## src/rtl/hysteresis_saturating_counter_table.sv

```systemverilog
// Table of independent saturating counters with a hysteresis jump across the
// midpoint, so that a single step across the threshold lands well inside the other half.
module hysteresis_saturating_counter_table #(
  parameter int DEPTH       = 16,
  parameter int RANGE       = 4,
  parameter int RESET_VALUE = 0,
  parameter int COERCIVITY  = 1,
  parameter bit READ_BYPASS = 1'b0,
  parameter int WIDTH       = $clog2(RANGE),
  parameter int INDEX_WIDTH = $clog2(DEPTH)
) (
  input  logic                   clock,
  input  logic                   resetn,
  input  logic                   clear,
  input  logic                   update_enable,
  input  logic [INDEX_WIDTH-1:0] update_index,
  input  logic                   update_increment,
  input  logic [INDEX_WIDTH-1:0] read_index,
  output logic [WIDTH-1:0]       read_count,
  output logic                   read_high
);

  localparam logic [WIDTH-1:0] MAX_COUNT = WIDTH'(RANGE - 1);
  localparam logic [WIDTH-1:0] HALF_LOW  = WIDTH'(RANGE / 2 - 1);
  localparam logic [WIDTH-1:0] HALF_HIGH = WIDTH'(RANGE / 2);
  localparam logic [WIDTH-1:0] JUMP_HIGH = WIDTH'(RANGE / 2 + COERCIVITY);
  localparam logic [WIDTH-1:0] JUMP_LOW  = WIDTH'(RANGE / 2 - 1 - COERCIVITY);
  localparam logic [WIDTH-1:0] INIT      = WIDTH'(RESET_VALUE);
  localparam logic [INDEX_WIDTH:0] DEPTH_X = (INDEX_WIDTH + 1)'(DEPTH);

  logic [WIDTH-1:0] entries [DEPTH];
  logic             update_valid;
  logic             read_valid;

  // Saturate at both ends; crossing the midpoint skips COERCIVITY values.
  function automatic logic [WIDTH-1:0] step(input logic [WIDTH-1:0] v, input logic inc);
    logic [WIDTH-1:0] r;
    r = v;
    if (inc) begin
      if (v == MAX_COUNT)     r = v;
      else if (v == HALF_LOW) r = JUMP_HIGH;
      else                    r = v + WIDTH'(1);
    end else begin
      if (v == '0)             r = v;
      else if (v == HALF_HIGH) r = JUMP_LOW;
      else                     r = v - WIDTH'(1);
    end
    return r;
  endfunction

  // Indices past DEPTH only exist when DEPTH is not a power of two.
  assign update_valid = ({1'b0, update_index} < DEPTH_X);
  assign read_valid   = ({1'b0, read_index} < DEPTH_X);

  // NOTE: every entry is reset, not just the control state, because the counts
  // themselves must read RESET_VALUE while resetn is low; the table is small
  // enough to be flops rather than a RAM macro.
  always_ff @(posedge clock or negedge resetn) begin
    if (!resetn) begin
      for (int i = 0; i < DEPTH; i++) entries[i] <= INIT;
    end else if (clear) begin
      for (int i = 0; i < DEPTH; i++) entries[i] <= INIT;
    end else if (update_enable && update_valid) begin
      // NOTE: non-blocking so every entry sees pre-edge values regardless of order.
      entries[update_index] <= step(entries[update_index], update_increment);
    end
  end

  // NOTE: read_count gets a default first so no path through the branches infers a latch.
  always_comb begin
    read_count = '0;
    if (read_valid) begin
      if (READ_BYPASS && clear)
        read_count = INIT;
      else if (READ_BYPASS && update_enable && update_valid && (update_index == read_index))
        read_count = step(entries[read_index], update_increment);
      else
        read_count = entries[read_index];
    end
  end

  assign read_high = (read_count >= HALF_HIGH);

endmodule
```

## config.mk

```make
export PLATFORM = ihp-sg13g2
export DESIGN_NAME = hysteresis_saturating_counter_table
export DESIGN_NICKNAME = d
export VERILOG_FILES = /design/src/rtl/hysteresis_saturating_counter_table.sv
export SDC_FILE = /design/constraint.sdc
export NUM_CORES = 1
export LEC_CHECK = 0
export BUFFER_PORTS_ARGS = -buffer_cell sg13g2_buf_2
export CAP_MARGIN = 20
export CORE_ASPECT_RATIO = 2
export CORE_MARGIN = 24
export CORE_UTILIZATION = 25
export DETAILED_ROUTE_END_ITERATION = 12
export HOLD_SLACK_MARGIN = 0.06
export PLACE_DENSITY = 0.43
export SLEW_MARGIN = 30
export SYNTH_ARGS = -nofsm -noshare
export SYNTH_HDL_FRONTEND = slang
export SYNTH_SLANG_ARGS = --single-unit
```

## constraint.sdc

```tcl
create_clock -name clock -period 3.55 [get_ports clock]
set_input_delay 0.8875 -clock clock [delete_from_list [all_inputs] [get_ports clock]]
set_output_delay 0.8875 -clock clock [all_outputs]
set_load 0.1 [all_outputs]
```

# Word-level counts from Yosys, hierarchy flattened

Cells that the tools add are included.

$add $sub $neg: 2
$lt $le $gt $ge: 4
Equality and inequality tests: 3
Mux-type cells: 18
Bitwise operators: 2
Reduce and logical (&&, ||, !) cells: 3

Operators by type and width:

| cell                  | count |
|---|---|
| $mux W32              | 2 |
| $bwmux W32            | 1 |
| $mux W2               | 12 |
| $bmux W2 S4           | 2 |
| $ge A5 B5 Y1 const B  | 2 |
| $not A4 Y5            | 2 |
| $demux W2 S4          | 1 |
| $lt A5 B1 Y1 const B  | 1 |
| $eq A2 B2 Y1 const B  | 2 |
| $add A2 B1 Y2 const B | 1 |
| $eq A2 B1 Y1 const B  | 1 |
| $ge A2 B2 Y1 const B  | 1 |
| $logic_not A2 Y1      | 1 |
| $reduce_bool A2 Y1    | 1 |
| $sub A2 B1 Y2 const B | 1 |
| $logic_and A1 B1 Y1   | 1 |

Register bits: 32
Input bits: 13
Output and inout port bits: 3
Word-level logic and storage cells: 48

# Longest topological paths before layout

Gate-level depths: netlist of run 1.

Depth after elaboration: 13
Mapped depth: 9
Mapped depth without buffers: 5

# Worst setup path before layout of run 1

OpenSTA, ideal clock, no wires.

Path type: input-to-output
Start point: input read_index[0]
End point: output read_count[1]
Arrival time: 2,248 ps
Required time: 2,663 ps
Setup slack: 415 ps
Cell stages on the path: 4
Path buffers: 2
Cell sequence: buf_1 > mux4_1 > mux4_1 > buf_1

Cells in the longest elaborated chain, start to end: 4

Ends and longest elaborated chain:

| item                                       | RTL line | RTL |
|---|---|---|
| start, declared                            | 18       | `input logic [INDEX_WIDTH-1:0] read_index,` |
| $not A4 Y5 (not written as such)           | 78       | `read_count = entries[read_index];` |
| $bmux W2 S4                                | 78       |  |
| $mux W2 (not written as such) (2 in a row) | 78       |  |
| end, declared                              | 19       | `output logic [WIDTH-1:0] read_count,` |

No other way between the ends. The select of a mux whose other input is x is not followed.

# Worst setup path after layout of run 1

Start point: input read_index[0]
End point: output read_high

Cells in the longest elaborated chain, start to end: 5

Ends and longest elaborated chain:

| item                                       | RTL line | RTL |
|---|---|---|
| $not A4 Y5 (not written as such)           | 78       |  |
| $bmux W2 S4                                | 78       |  |
| $mux W2 (not written as such) (2 in a row) | 78       |  |
| $ge A2 B2 Y1                               | 82       | `assign read_high = (read_count >= HALF_HIGH);` |
| end, declared                              | 20       | `output logic read_high` |

No other way between the ends. The select of a mux whose other input is x is not followed.

==> results.tsv, run 1 <==
stage	metric	value	unit
run_status	status	finished, final reports clean	
global_route	metal2_usage	11.4	%
worst_setup_path	required	2.66	ns
layout	largest_reg_flops	32	
timing	timing.hold.ws	0.326	ns
worst_setup_path	cpLargestDelayFamily	multiplexers	
place	io_buffers	15	
clock_tree	cts_buffer_depth	2	
clock_tree	clock_sinks	32	
die	die_h	224	um
worst_setup_path	worst_ep_arrival_time	1.74	ns
global_route	grt_pass1_vias	1716	
clock_tree	numCtsBuffers	9	
yosys	yosysUniqueCellTypes	22	
detailed_routing	drc	0	
timing	finClkSkew	0.00294	ns
clock_tree	cts_tree	done	
timing	fmax	0.381	GHz
global_route	grtUsagemetal3	5.16	%
clock_tree	path_clk_slew	0.02	ns
detailed_routing	wirelength	8.28	mm
global_route	grtUsagemetal4	0	%
layout	regMostFlops	entries	
timing	worst_pin_slew	0.377	ns
yosys	ys_seq_elements	32	
die	start_util	26.0	%
clock_tree	clock_latency	0.17	ns
detailed_routing	wl_per_cell	34.5	um
timing	rsz0062_at_grt	false	
global_route	track_usage	3.99	%
timing	hold_violations	0	
worst_setup_path	crit_type	in2out	
detailed_routing	dr.pass1.iters	4	
yosys	syn_avg_cell_area	18.2	sq um
place	place_congestion	0.478	
timing	finalSetupViolCount	0	
layout	drive_above_1_share	10.4	%
worst_setup_path	rrSetupSlack	2.31	ns
worst_setup_path	cp.buffers_inverters	2	
die	tapCellCount	0	
global_route	busiest_layer	Metal2	
worst_setup_path	crit_slowest_cell	mux4_1	
global_route	grt_first_pass_wirelength	12.7	mm
timing	finalMaxSlewViolations	0	
timing	max_slew_margin	85.0	%
yosys	synth_nets	227	
yosys	yosys_warnings	1	
clock_tree	cts_setup_buffers	0	
clock_tree	clockRootBuffer	buf_8	
die	ioPinCount	16	
clock_tree	cts.repair.resized	0	
layout	biggestRegsByFlops	entries x32	
die	core	14900	sq um
detailed_routing	drt_iter0_drc	62	
pwr	peakVddDrop	1.26	mV
layout	areaGrowthSynthToFinish	5.32	%
die	fp.dieArea	30500	sq um
pwr	p_leak	691	nW
timing	final.min_clock_period	2.62	ns
timing	drv_fanout	0	
yosys	ys_seq_area_share	40.4	%
global_route	grt-ovfl-total	0	
clock_tree	hold_buffers	0	
global_route	grt_start_max_net_pins	9	
timing	tns	0	ns
pwr	power_density	209	nW/um^2
worst_setup_path	cp-end-kind	primary output	
yosys	syn_inst	214	
hold_path	hp-class	reg2reg	
detailed_routing	via_count	1686	
detailed_routing	vias_per_cell	7.03	
layout	num_antenna_cells	0	
worst_setup_path	cp_max_fo	8	
flow_run	drv_cap	0	
global_route	antenna_found_initial	0	
yosys	netlist_area	3880	sq um
timing	finalCritPeriodShare	73.9	%
die	die_w	136	um
place	hpwl	6.67	mm
layout	nets	255	
worst_setup_path	path_cells	buf_2 -> mux4_1 -> mux4_1 -> buf_2	
worst_setup_path	cpPeakStageDelay	0.27	ns
detailed_routing	ant_nets	0	
die	rows	45	
clock_tree	h-tree-depth	3	
worst_setup_path	startpoint_type	input port	
[tightest hold or removal path, cell delays in order, from the launching register on]
cell and delay, ns:
dfrbpq_1 0.19, nand2b_1 0.05, a21oi_1 0.06
[cell usage after synthesis]
library cell  number  share of area [%]
a21o_1            16                5.2
a21oi_1           15                3.5
a22oi_1            1               0.28
buf_1              9                1.7
buf_16             2                2.3
buf_2              5                1.2
buf_4              3                1.1
buf_8              3                1.8
dfrbpq_1          32                 40
inv_1             17                2.4
mux2_1             7                3.3
mux4_1            18                 18
nand2_1           14                2.6
nand2_2            1               0.28
nand2b_1           6                1.4
nand3_1            2               0.47
nand3b_1           1               0.33
nor2_1             9                1.7
nor2b_1           10                2.3
nor3_1            31                7.2
nor4_1             1               0.28
o21ai_1           11                2.6
[cell type report]
cell class              instances  area [sq um]
clock buffers                   9           212
fillers                      1027         10900
inverters                      17          92.5
multi-input cells             143          1910
flip-flops and latches         32          1570
repair buffers                 39           310
[report_power, final]
| part | switching, W | internal [W] | total [W] |
|---|---|---|---|
| clock network | 0.000102 | 0.000185 | 0.000288 |
| registers | 0.00000233 | 0.000493 | 0.000495 |
| logic | 0.0000370 | 0.0000346 | 0.0000716 |
[logic make-up (layout without fill, tap and decap cells)]
group                  Yosys count  in the layout  synth area share [%]
buffers and inverters           39             65                  10.5
AND/OR/NAND/NOR                 75             75                  16.6
AO/OA/AOI/OAI                   43             43                  11.6
flip-flops                      32             32                  40.4
multiplexers                    25             25                  20.9
[routing by layer]
metal   vias up  wire length, um
Metal5        -                0
Metal4        0              290
Metal3       29             3040
Metal2      803             4950
Metal1      854                -
[stage by stage]
stage | cell area, sq um | setup WS (ns) | total power [W] | cells | utilization [%]
floorplan | 3880 | 0.415 | 0.000557 | 214 | -
global placement | 3880 | 0.927 | 0.000571 | 231 | 26.0
detailed placement | 3880 | 0.920 | 0.000571 | 231 | 26.0
CTS | 4090 | 0.919 | 0.000861 | 240 | 27.4
global route | 4090 | 0.871 | 0.000878 | 240 | 27.4
finish | 4090 | 0.927 | 0.000855 | 240 | 27.4
[cell usage in the layout, fill, tap and decap left out]
cell type,instances
nor2_1,9
nand3b_1,1
buf_1,24
a22oi_1,1
inv_1,17
mux2_1,7
dfrbpq_1,32
nand2_2,1
mux4_1,18
nand2b_1,6
buf_8,9
a21o_1,16
nor2b_1,10
nor3_1,31
o21ai_1,11
nand3_1,2
a21oi_1,15
nand2_1,14
buf_2,15
nor4_1,1
[final timing paths]
kind,from,cells past startpoint,endpoint
max,read_index[0],4,read_high
min,entries[30],2,entries[30]
max reg2reg,entries[27],6,entries[5]
min reg2reg,entries[30],2,entries[30]
max in group asynchronous,resetn,3,entries[17]
min in group asynchronous,resetn,1,entries[15]
(Power assumes the default switching activity.)
==> run 2, diff against run 1 <==
- PLACE_DENSITY: 0.43 -> 0.44
- clock period: 3.55 -> 2.2 ns (I/O delays scaled with it)
==> run 2 against run 1 <==
Sequential cell count did not move. Critical endpoint is now read_count[1]. Core utilization rose by 0.34 points. Global-route usage rose by 0.36 points. Clock power rose by 60%. Non-clock buffer count rose by 7. Largest power group unchanged.
==> results.tsv, run 2 (synthesized netlist as in run 1, its figures left out) <==
stage	metric	value	unit	change
run_status	status	finished, final reports clean		unchanged
pwr	intPower	0.00115	W	was 0.000713 W
pwr	clkPwrFrac	33.4	%	was 33.7%
layout	largest_reg_flops	32		unchanged
die	tapCellCount	0		unchanged
global_route	grt_start_max_net_pins	9		unchanged
worst_setup_path	cp-end-kind	primary output		unchanged
layout	regMostFlops	entries		unchanged
timing	drv_fanout	0		unchanged
timing	finalCritPeriodShare	89.3	%	
pwr	power_frac_comb	8.7	%	was 8.4%
detailed_routing	dr.pass1.iters	4		unchanged
clock_tree	numCtsBuffers	9		unchanged
place	placed_cells	238		was 231
timing	fmax	0.509	GHz	
worst_setup_path	worst_ep_arrival_time	1.41	ns	was 1.74 ns
clock_tree	cts_tree	done		unchanged
timing	finalMaxSlewViolations	0		unchanged
layout	biggestRegsByFlops	entries x32		unchanged
clock_tree	clockRootBuffer	buf_8		unchanged
timing	tns	0	ns	unchanged
timing	worst_pin_slew	0.420	ns	was 0.377 ns
pwr	p_leak	684	nW	was 691 nW
clock_tree	cts_setup_buffers	0		unchanged
place	hpwl	7.57	mm	was 6.67 mm
detailed_routing	drc	0		unchanged
timing	finalSetupViolCount	0		unchanged
global_route	grt_pass1_vias	1821		was 1716
global_route	antenna_found_initial	0		unchanged
clock_tree	cts.repair.resized	0		unchanged
global_route	track_usage	4.35	%	was 3.99%
worst_setup_path	startpoint_type	input port		unchanged
pwr	switching_share	16.6	%	was 16.5%
timing	max_slew_margin	83.2	%	was 85.0%
place	io_buffers	15		unchanged
die	fp.dieArea	30500	sq um	unchanged
layout	areaGrowthSynthToFinish	6.63	%	was 5.32%
timing	finClkSkew	0.00324	ns	was 0.00294 ns
worst_setup_path	reg2reg_to	entries[13]		was entries[5]
timing	final.min_clock_period	1.96	ns	
clock_tree	cts_buffer_depth	2		unchanged
detailed_routing	via_count	1729		was 1686
die	rows	45		unchanged
global_route	grt_first_pass_wirelength	13.6	mm	was 12.7 mm
pwr	seqPwrFrac	57.8	%	was 57.9%
detailed_routing	wl_per_cell	37.4	um	was 34.5 um
detailed_routing	drt_iter0_drc	84		was 62
clock_tree	path_clk_slew	0.02	ns	about the same
detailed_routing	ant_nets	0		unchanged
layout	final_area	4140	sq um	was 4090 sq um
die	ioPinCount	16		unchanged
layout	num_antenna_cells	0		unchanged
timing	hold_violations	0		unchanged
clock_tree	clock_sinks	32		unchanged
detailed_routing	wirelength	9.24	mm	was 8.28 mm
worst_setup_path	required	1.65	ns	was 2.66 ns
worst_setup_path	cp-endpoint	read_count[1]		was read_high
detailed_routing	vias_per_cell	7.00		was 7.03
hold_path	hp-class	reg2reg		unchanged
timing	rsz0062_at_grt	false		unchanged
die	die_h	224	um	unchanged
die	start_util	26.0	%	unchanged
layout	final_cell_mix	dfrbpq_1, nor3_1, buf_1, mux4_1, inv_1		unchanged
clock_tree	hold_buffers	0		unchanged
worst_setup_path	reg2reg_from	entries[7]		was entries[27]
worst_setup_path	crit_type	in2out		unchanged
place	place_congestion	0.473		was 0.478
layout	nets	262		was 255
worst_setup_path	ff2ff_path_depth	6		unchanged
pwr	switching_power	0.000229	W	was 0.000141 W
worst_setup_path	cp_max_fo	8		unchanged
worst_setup_path	rrSetupSlack	0.98	ns	was 2.31 ns
layout	drive_above_1_share	10.1	%	was 10.4%
flow_run	drv_cap	0		unchanged
place	placed_area	3930	sq um	was 3880 sq um
pwr	peakVddDrop	1.39	mV	was 1.26 mV
clock_tree	h-tree-depth	3		unchanged
layout	layout_commonest_cell	dfrbpq_1		unchanged
worst_setup_path	cp-startpoint	read_index[0]		unchanged
pwr	power_density	334	nW/um^2	was 209 nW/um^2
clock_tree	clock_latency	0.17	ns	about the same
global_route	grt-ovfl-total	0		unchanged
layout	final_cell_count_no_fill	247		was 240
die	die_w	136	um	unchanged
die	core	14900	sq um	unchanged
-- run 2: cell types whose count changed in the layout (fill, tap and decap cells not counted), sizes merged --
cell,delta
buf,+7
-- run 2: power by group through the flow --
stage / clock (W) / sequential [W] / combinational, W
final: 0.000462 / 0.000799 / 0.000121
after global routing: 0.000499 / 0.000799 / 0.000130
after CTS: 0.000471 / 0.000799 / 0.000121
after detailed placement: 0 / 0.000805 / 0.000121
after global placement: 0 / 0.000805 / 0.000120
after floorplan: 0 / 0.000804 / 0.0000952
-- run 2: layer usage --
metal	global-route usage (%)	routed length, um	vias to the layer above
Metal5	0	0	-
Metal4	0.351	529	0
Metal1	-	-	872
Metal2	12.4	5610	806
Metal3	5.37	3100	51
-- run 2: worst min-delay path by stage --
stage,end,cells after the start,slack [ns],startpoint
6_report,entries[26],2,0.32,entries[26]
5_1_grt,entries[30],2,0.34,entries[30]
4_1_cts,entries[26],2,0.32,entries[26]
3_5_place_dp,entries[26],2,0.31,entries[26]
3_3_place_gp,entries[20],2,0.32,entries[20]
2_1_floorplan,entries[26],2,0.29,entries[26]
-- run 2: per-stage QoR --
step / hold WS (ns) / util (%) / power, W / worst slack [ns]
after floorplan: 0.294 / - / 0.000899 / 0.000805
after global placement: 0.318 / 26.3 / 0.000926 / 0.254
after detailed placement: 0.310 / 26.3 / 0.000926 / 0.238
after CTS: 0.317 / 27.7 / 0.00139 / 0.238
after global routing: 0.341 / 27.7 / 0.00143 / 0.195
final: 0.318 / 27.7 / 0.00138 / 0.235
-- run 2: worst max-delay path, cell delays in order --
cell    delay, ns
buf_2        0.18
mux4_1       0.29
mux4_1       0.19
buf_2        0.20
-- run 2: cell type report --
type | instances | area [sq um]
fillers | 1042 | 10800
inverters | 17 | 92.5
clock buffers | 9 | 212
flip-flops and latches | 32 | 1570
repair buffers | 46 | 361
multi-input cells | 143 | 1910
==> run 3, diff against run 2 <==
- CORE_UTILIZATION: 25 -> 45
- PLACE_DENSITY: 0.44 -> 0.69
==> run 3 against run 2 <==
Worst hold slack improved by 0.012 ns. Combinational power decreased by 4%. Via count decreased by 1.8%. Clock power decreased by 40%. Global-route usage increased by 0.72 points. Cell count decreased by 1.6%. Sequential power about the same. Wire length decreased by 24%. Core utilization increased by 21 points. Non-clock buffer count decreased by 4. Clock skew about the same. Largest power group unchanged.
==> results.tsv, run 3 (synthesized netlist as in run 1, its figures left out) <==
stage	metric	value	unit	change
layout	areaGrowthSynthToFinish	4.20	%	was 6.63%
timing	max_slew_margin	86.4	%	was 83.2%
timing	rsz0062_at_grt	false		unchanged
worst_setup_path	reg2reg_to	entries[23]		was entries[13]
global_route	track_usage	5.07	%	was 4.35%
place	hpwl	5.67	mm	was 7.57 mm
timing	final.min_clock_period	1.95	ns	was 1.96 ns
detailed_routing	ant_nets	0		unchanged
detailed_routing	dr.pass1.iters	4		unchanged
layout	drive_above_1_share	11.5	%	was 10.1%
timing	tns	0	ns	unchanged
pwr	power_density	293	nW/um^2	was 334 nW/um^2
global_route	antenna_found_initial	0		unchanged
clock_tree	path_clk_slew	0.04	ns	was 0.02 ns
hold_path	min_path_cells	2		unchanged
layout	final_area	4050	sq um	was 4140 sq um
worst_setup_path	startpoint_type	input port		unchanged
die	core	8390	sq um	was 14900 sq um
layout	layout_commonest_cell	dfrbpq_1		unchanged
timing	hold_violations	0		unchanged
clock_tree	cts_setup_buffers	0		unchanged
die	die_w	114	um	was 136 um
die	tapCellCount	0		unchanged
hold_path	hp-class	reg2reg		unchanged
place	placed_area	3920	sq um	was 3930 sq um
worst_setup_path	required	1.65	ns	about the same
pwr	peakVddDrop	2.08	mV	was 1.39 mV
global_route	grt_first_pass_wirelength	11.0	mm	was 13.6 mm
layout	regMostFlops	entries		unchanged
worst_setup_path	crit_type	in2out		unchanged
global_route	grt-ovfl-total	0		unchanged
layout	biggestRegsByFlops	entries x32		unchanged
clock_tree	cts.repair.resized	0		unchanged
layout	regArea	1570	sq um	unchanged
detailed_routing	vias_per_cell	6.99		was 7.00
place	place_congestion	0.495		was 0.473
clock_tree	cts_buffer_depth	2		unchanged
worst_setup_path	reg2reg_from	entries[14]		was entries[7]
clock_tree	h-tree-depth	3		unchanged
detailed_routing	drc	0		unchanged
timing	timing.hold.ws	0.329	ns	was 0.318 ns
layout	largest_reg_flops	32		unchanged
clock_tree	cts_tree	done		unchanged
pwr	p_leak	286	nW	was 684 nW
clock_tree	hold_buffers	0		unchanged
worst_setup_path	rrSetupSlack	0.97	ns	was 0.98 ns
global_route	grtUsagemetal3	6.34	%	was 5.37%
die	start_util	46.3	%	was 26.0%
global_route	busiest_layer	Metal2		unchanged
hold_path	hold_end	entries[28]		was entries[26]
global_route	grt_start_max_net_pins	9		unchanged
place	io_buffers	15		unchanged
clock_tree	clock_sinks	32		unchanged
layout	fillers	491		was 1042
timing	worst_pin_slew	0.340	ns	was 0.420 ns
die	ioPinCount	16		unchanged
timing	finalMaxSlewViolations	0		unchanged
global_route	grt_pass1_vias	1684		was 1821
detailed_routing	wl_per_cell	28.9	um	was 37.4 um
layout	final_cell_mix	dfrbpq_1, nor3_1, buf_1, mux4_1, inv_1		unchanged
layout	num_antenna_cells	0		unchanged
layout	multi_input_area	1910	sq um	unchanged
die	rows	34		was 45
clock_tree	clockRootBuffer	buf_4		was buf_8
detailed_routing	drt_iter0_drc	131		was 84
worst_setup_path	worst_ep_arrival_time	1.40	ns	was 1.41 ns
clock_tree	clock_latency	0.21	ns	was 0.17 ns
flow_run	drv_cap	0		unchanged
worst_setup_path	cp_max_fo	8		unchanged
hold_path	min_from	entries[28]		was entries[26]
die	fp.dieArea	20400	sq um	was 30500 sq um
detailed_routing	wirelength	7.03	mm	was 9.24 mm
worst_setup_path	ff2ff_path_depth	6		unchanged
die	die_h	179	um	was 224 um
global_route	metal2_usage	14.4	%	was 12.4%
timing	drv_fanout	0		unchanged
timing	finClkSkew	0.00352	ns	was 0.00324 ns
timing	finalCritPeriodShare	88.6	%	was 89.3%
layout	nets	258		was 262
detailed_routing	via_count	1698		was 1729
global_route	grtUsagemetal4	0.590	%	was 0.351%
clock_tree	numCtsBuffers	9		unchanged
timing	fmax	0.513	GHz	was 0.509 GHz
timing	finalSetupViolCount	0		unchanged
worst_setup_path	cp-end-kind	primary output		unchanged
run_status	status	finished, final reports clean		unchanged
==> run 3: cell count changes in the layout (fill, tap and decap cells not counted) <==
cell / change
buf_8: -9
buf_1: -7
buf_2: +1
buf_4: +11
==> run 3: metal layers <==
layer	wire [um]	share of wire [%]	vias up
Metal5	0	0	-
Metal4	563	8.0	0
Metal1	-	-	860
Metal3	2710	39	63
Metal2	3750	53	775
==> run 3: power by group <==
group / switching, W / internal [W]
clock network: 0.000126 / 0.000149
logic: 0.0000579 / 0.0000576
registers: 0.00000347 / 0.000793
total: 0.000187 / 0.00100
==> run 3: worst max-delay path: stages <==
cell	delay, ns
buf_2	0.17
mux4_1	0.27
mux4_1	0.20
buf_2	0.20
==> run 3: worst max path at each step <==
stage,startpoint,end,slack (ns)
2_1_floorplan,read_index[2],read_count[1],0.0008
3_3_place_gp,read_index[0],read_high,0.26
3_5_place_dp,read_index[0],read_high,0.25
4_1_cts,read_index[0],read_high,0.25
5_1_grt,read_index[0],read_count[1],0.20
6_report,read_index[0],read_high,0.25
==> run 3: area by class of cell <==
class | instances | share of cell area, %
flip-flops and latches | 32 | 38.7
repair buffers | 42 | 8.61
multi-input cells | 143 | 47.2
inverters | 17 | 2.29
clock buffers | 9 | 3.23
==> run 3: metrics by stage <==
| step | util [%] | worst slack, ns | std cells | total power (W) |
|---|---|---|---|---|
| 2_1_floorplan | - | 0.000805 | 214 | 0.000899 |
| 3_3_place_gp | 46.7 | 0.262 | 234 | 0.000920 |
| 3_5_place_dp | 46.7 | 0.248 | 234 | 0.000921 |
| 4_1_cts | 48.2 | 0.246 | 243 | 0.00120 |
| 5_1_grt | 48.2 | 0.197 | 243 | 0.00123 |
| 6_report | 48.2 | 0.251 | 243 | 0.00119 |
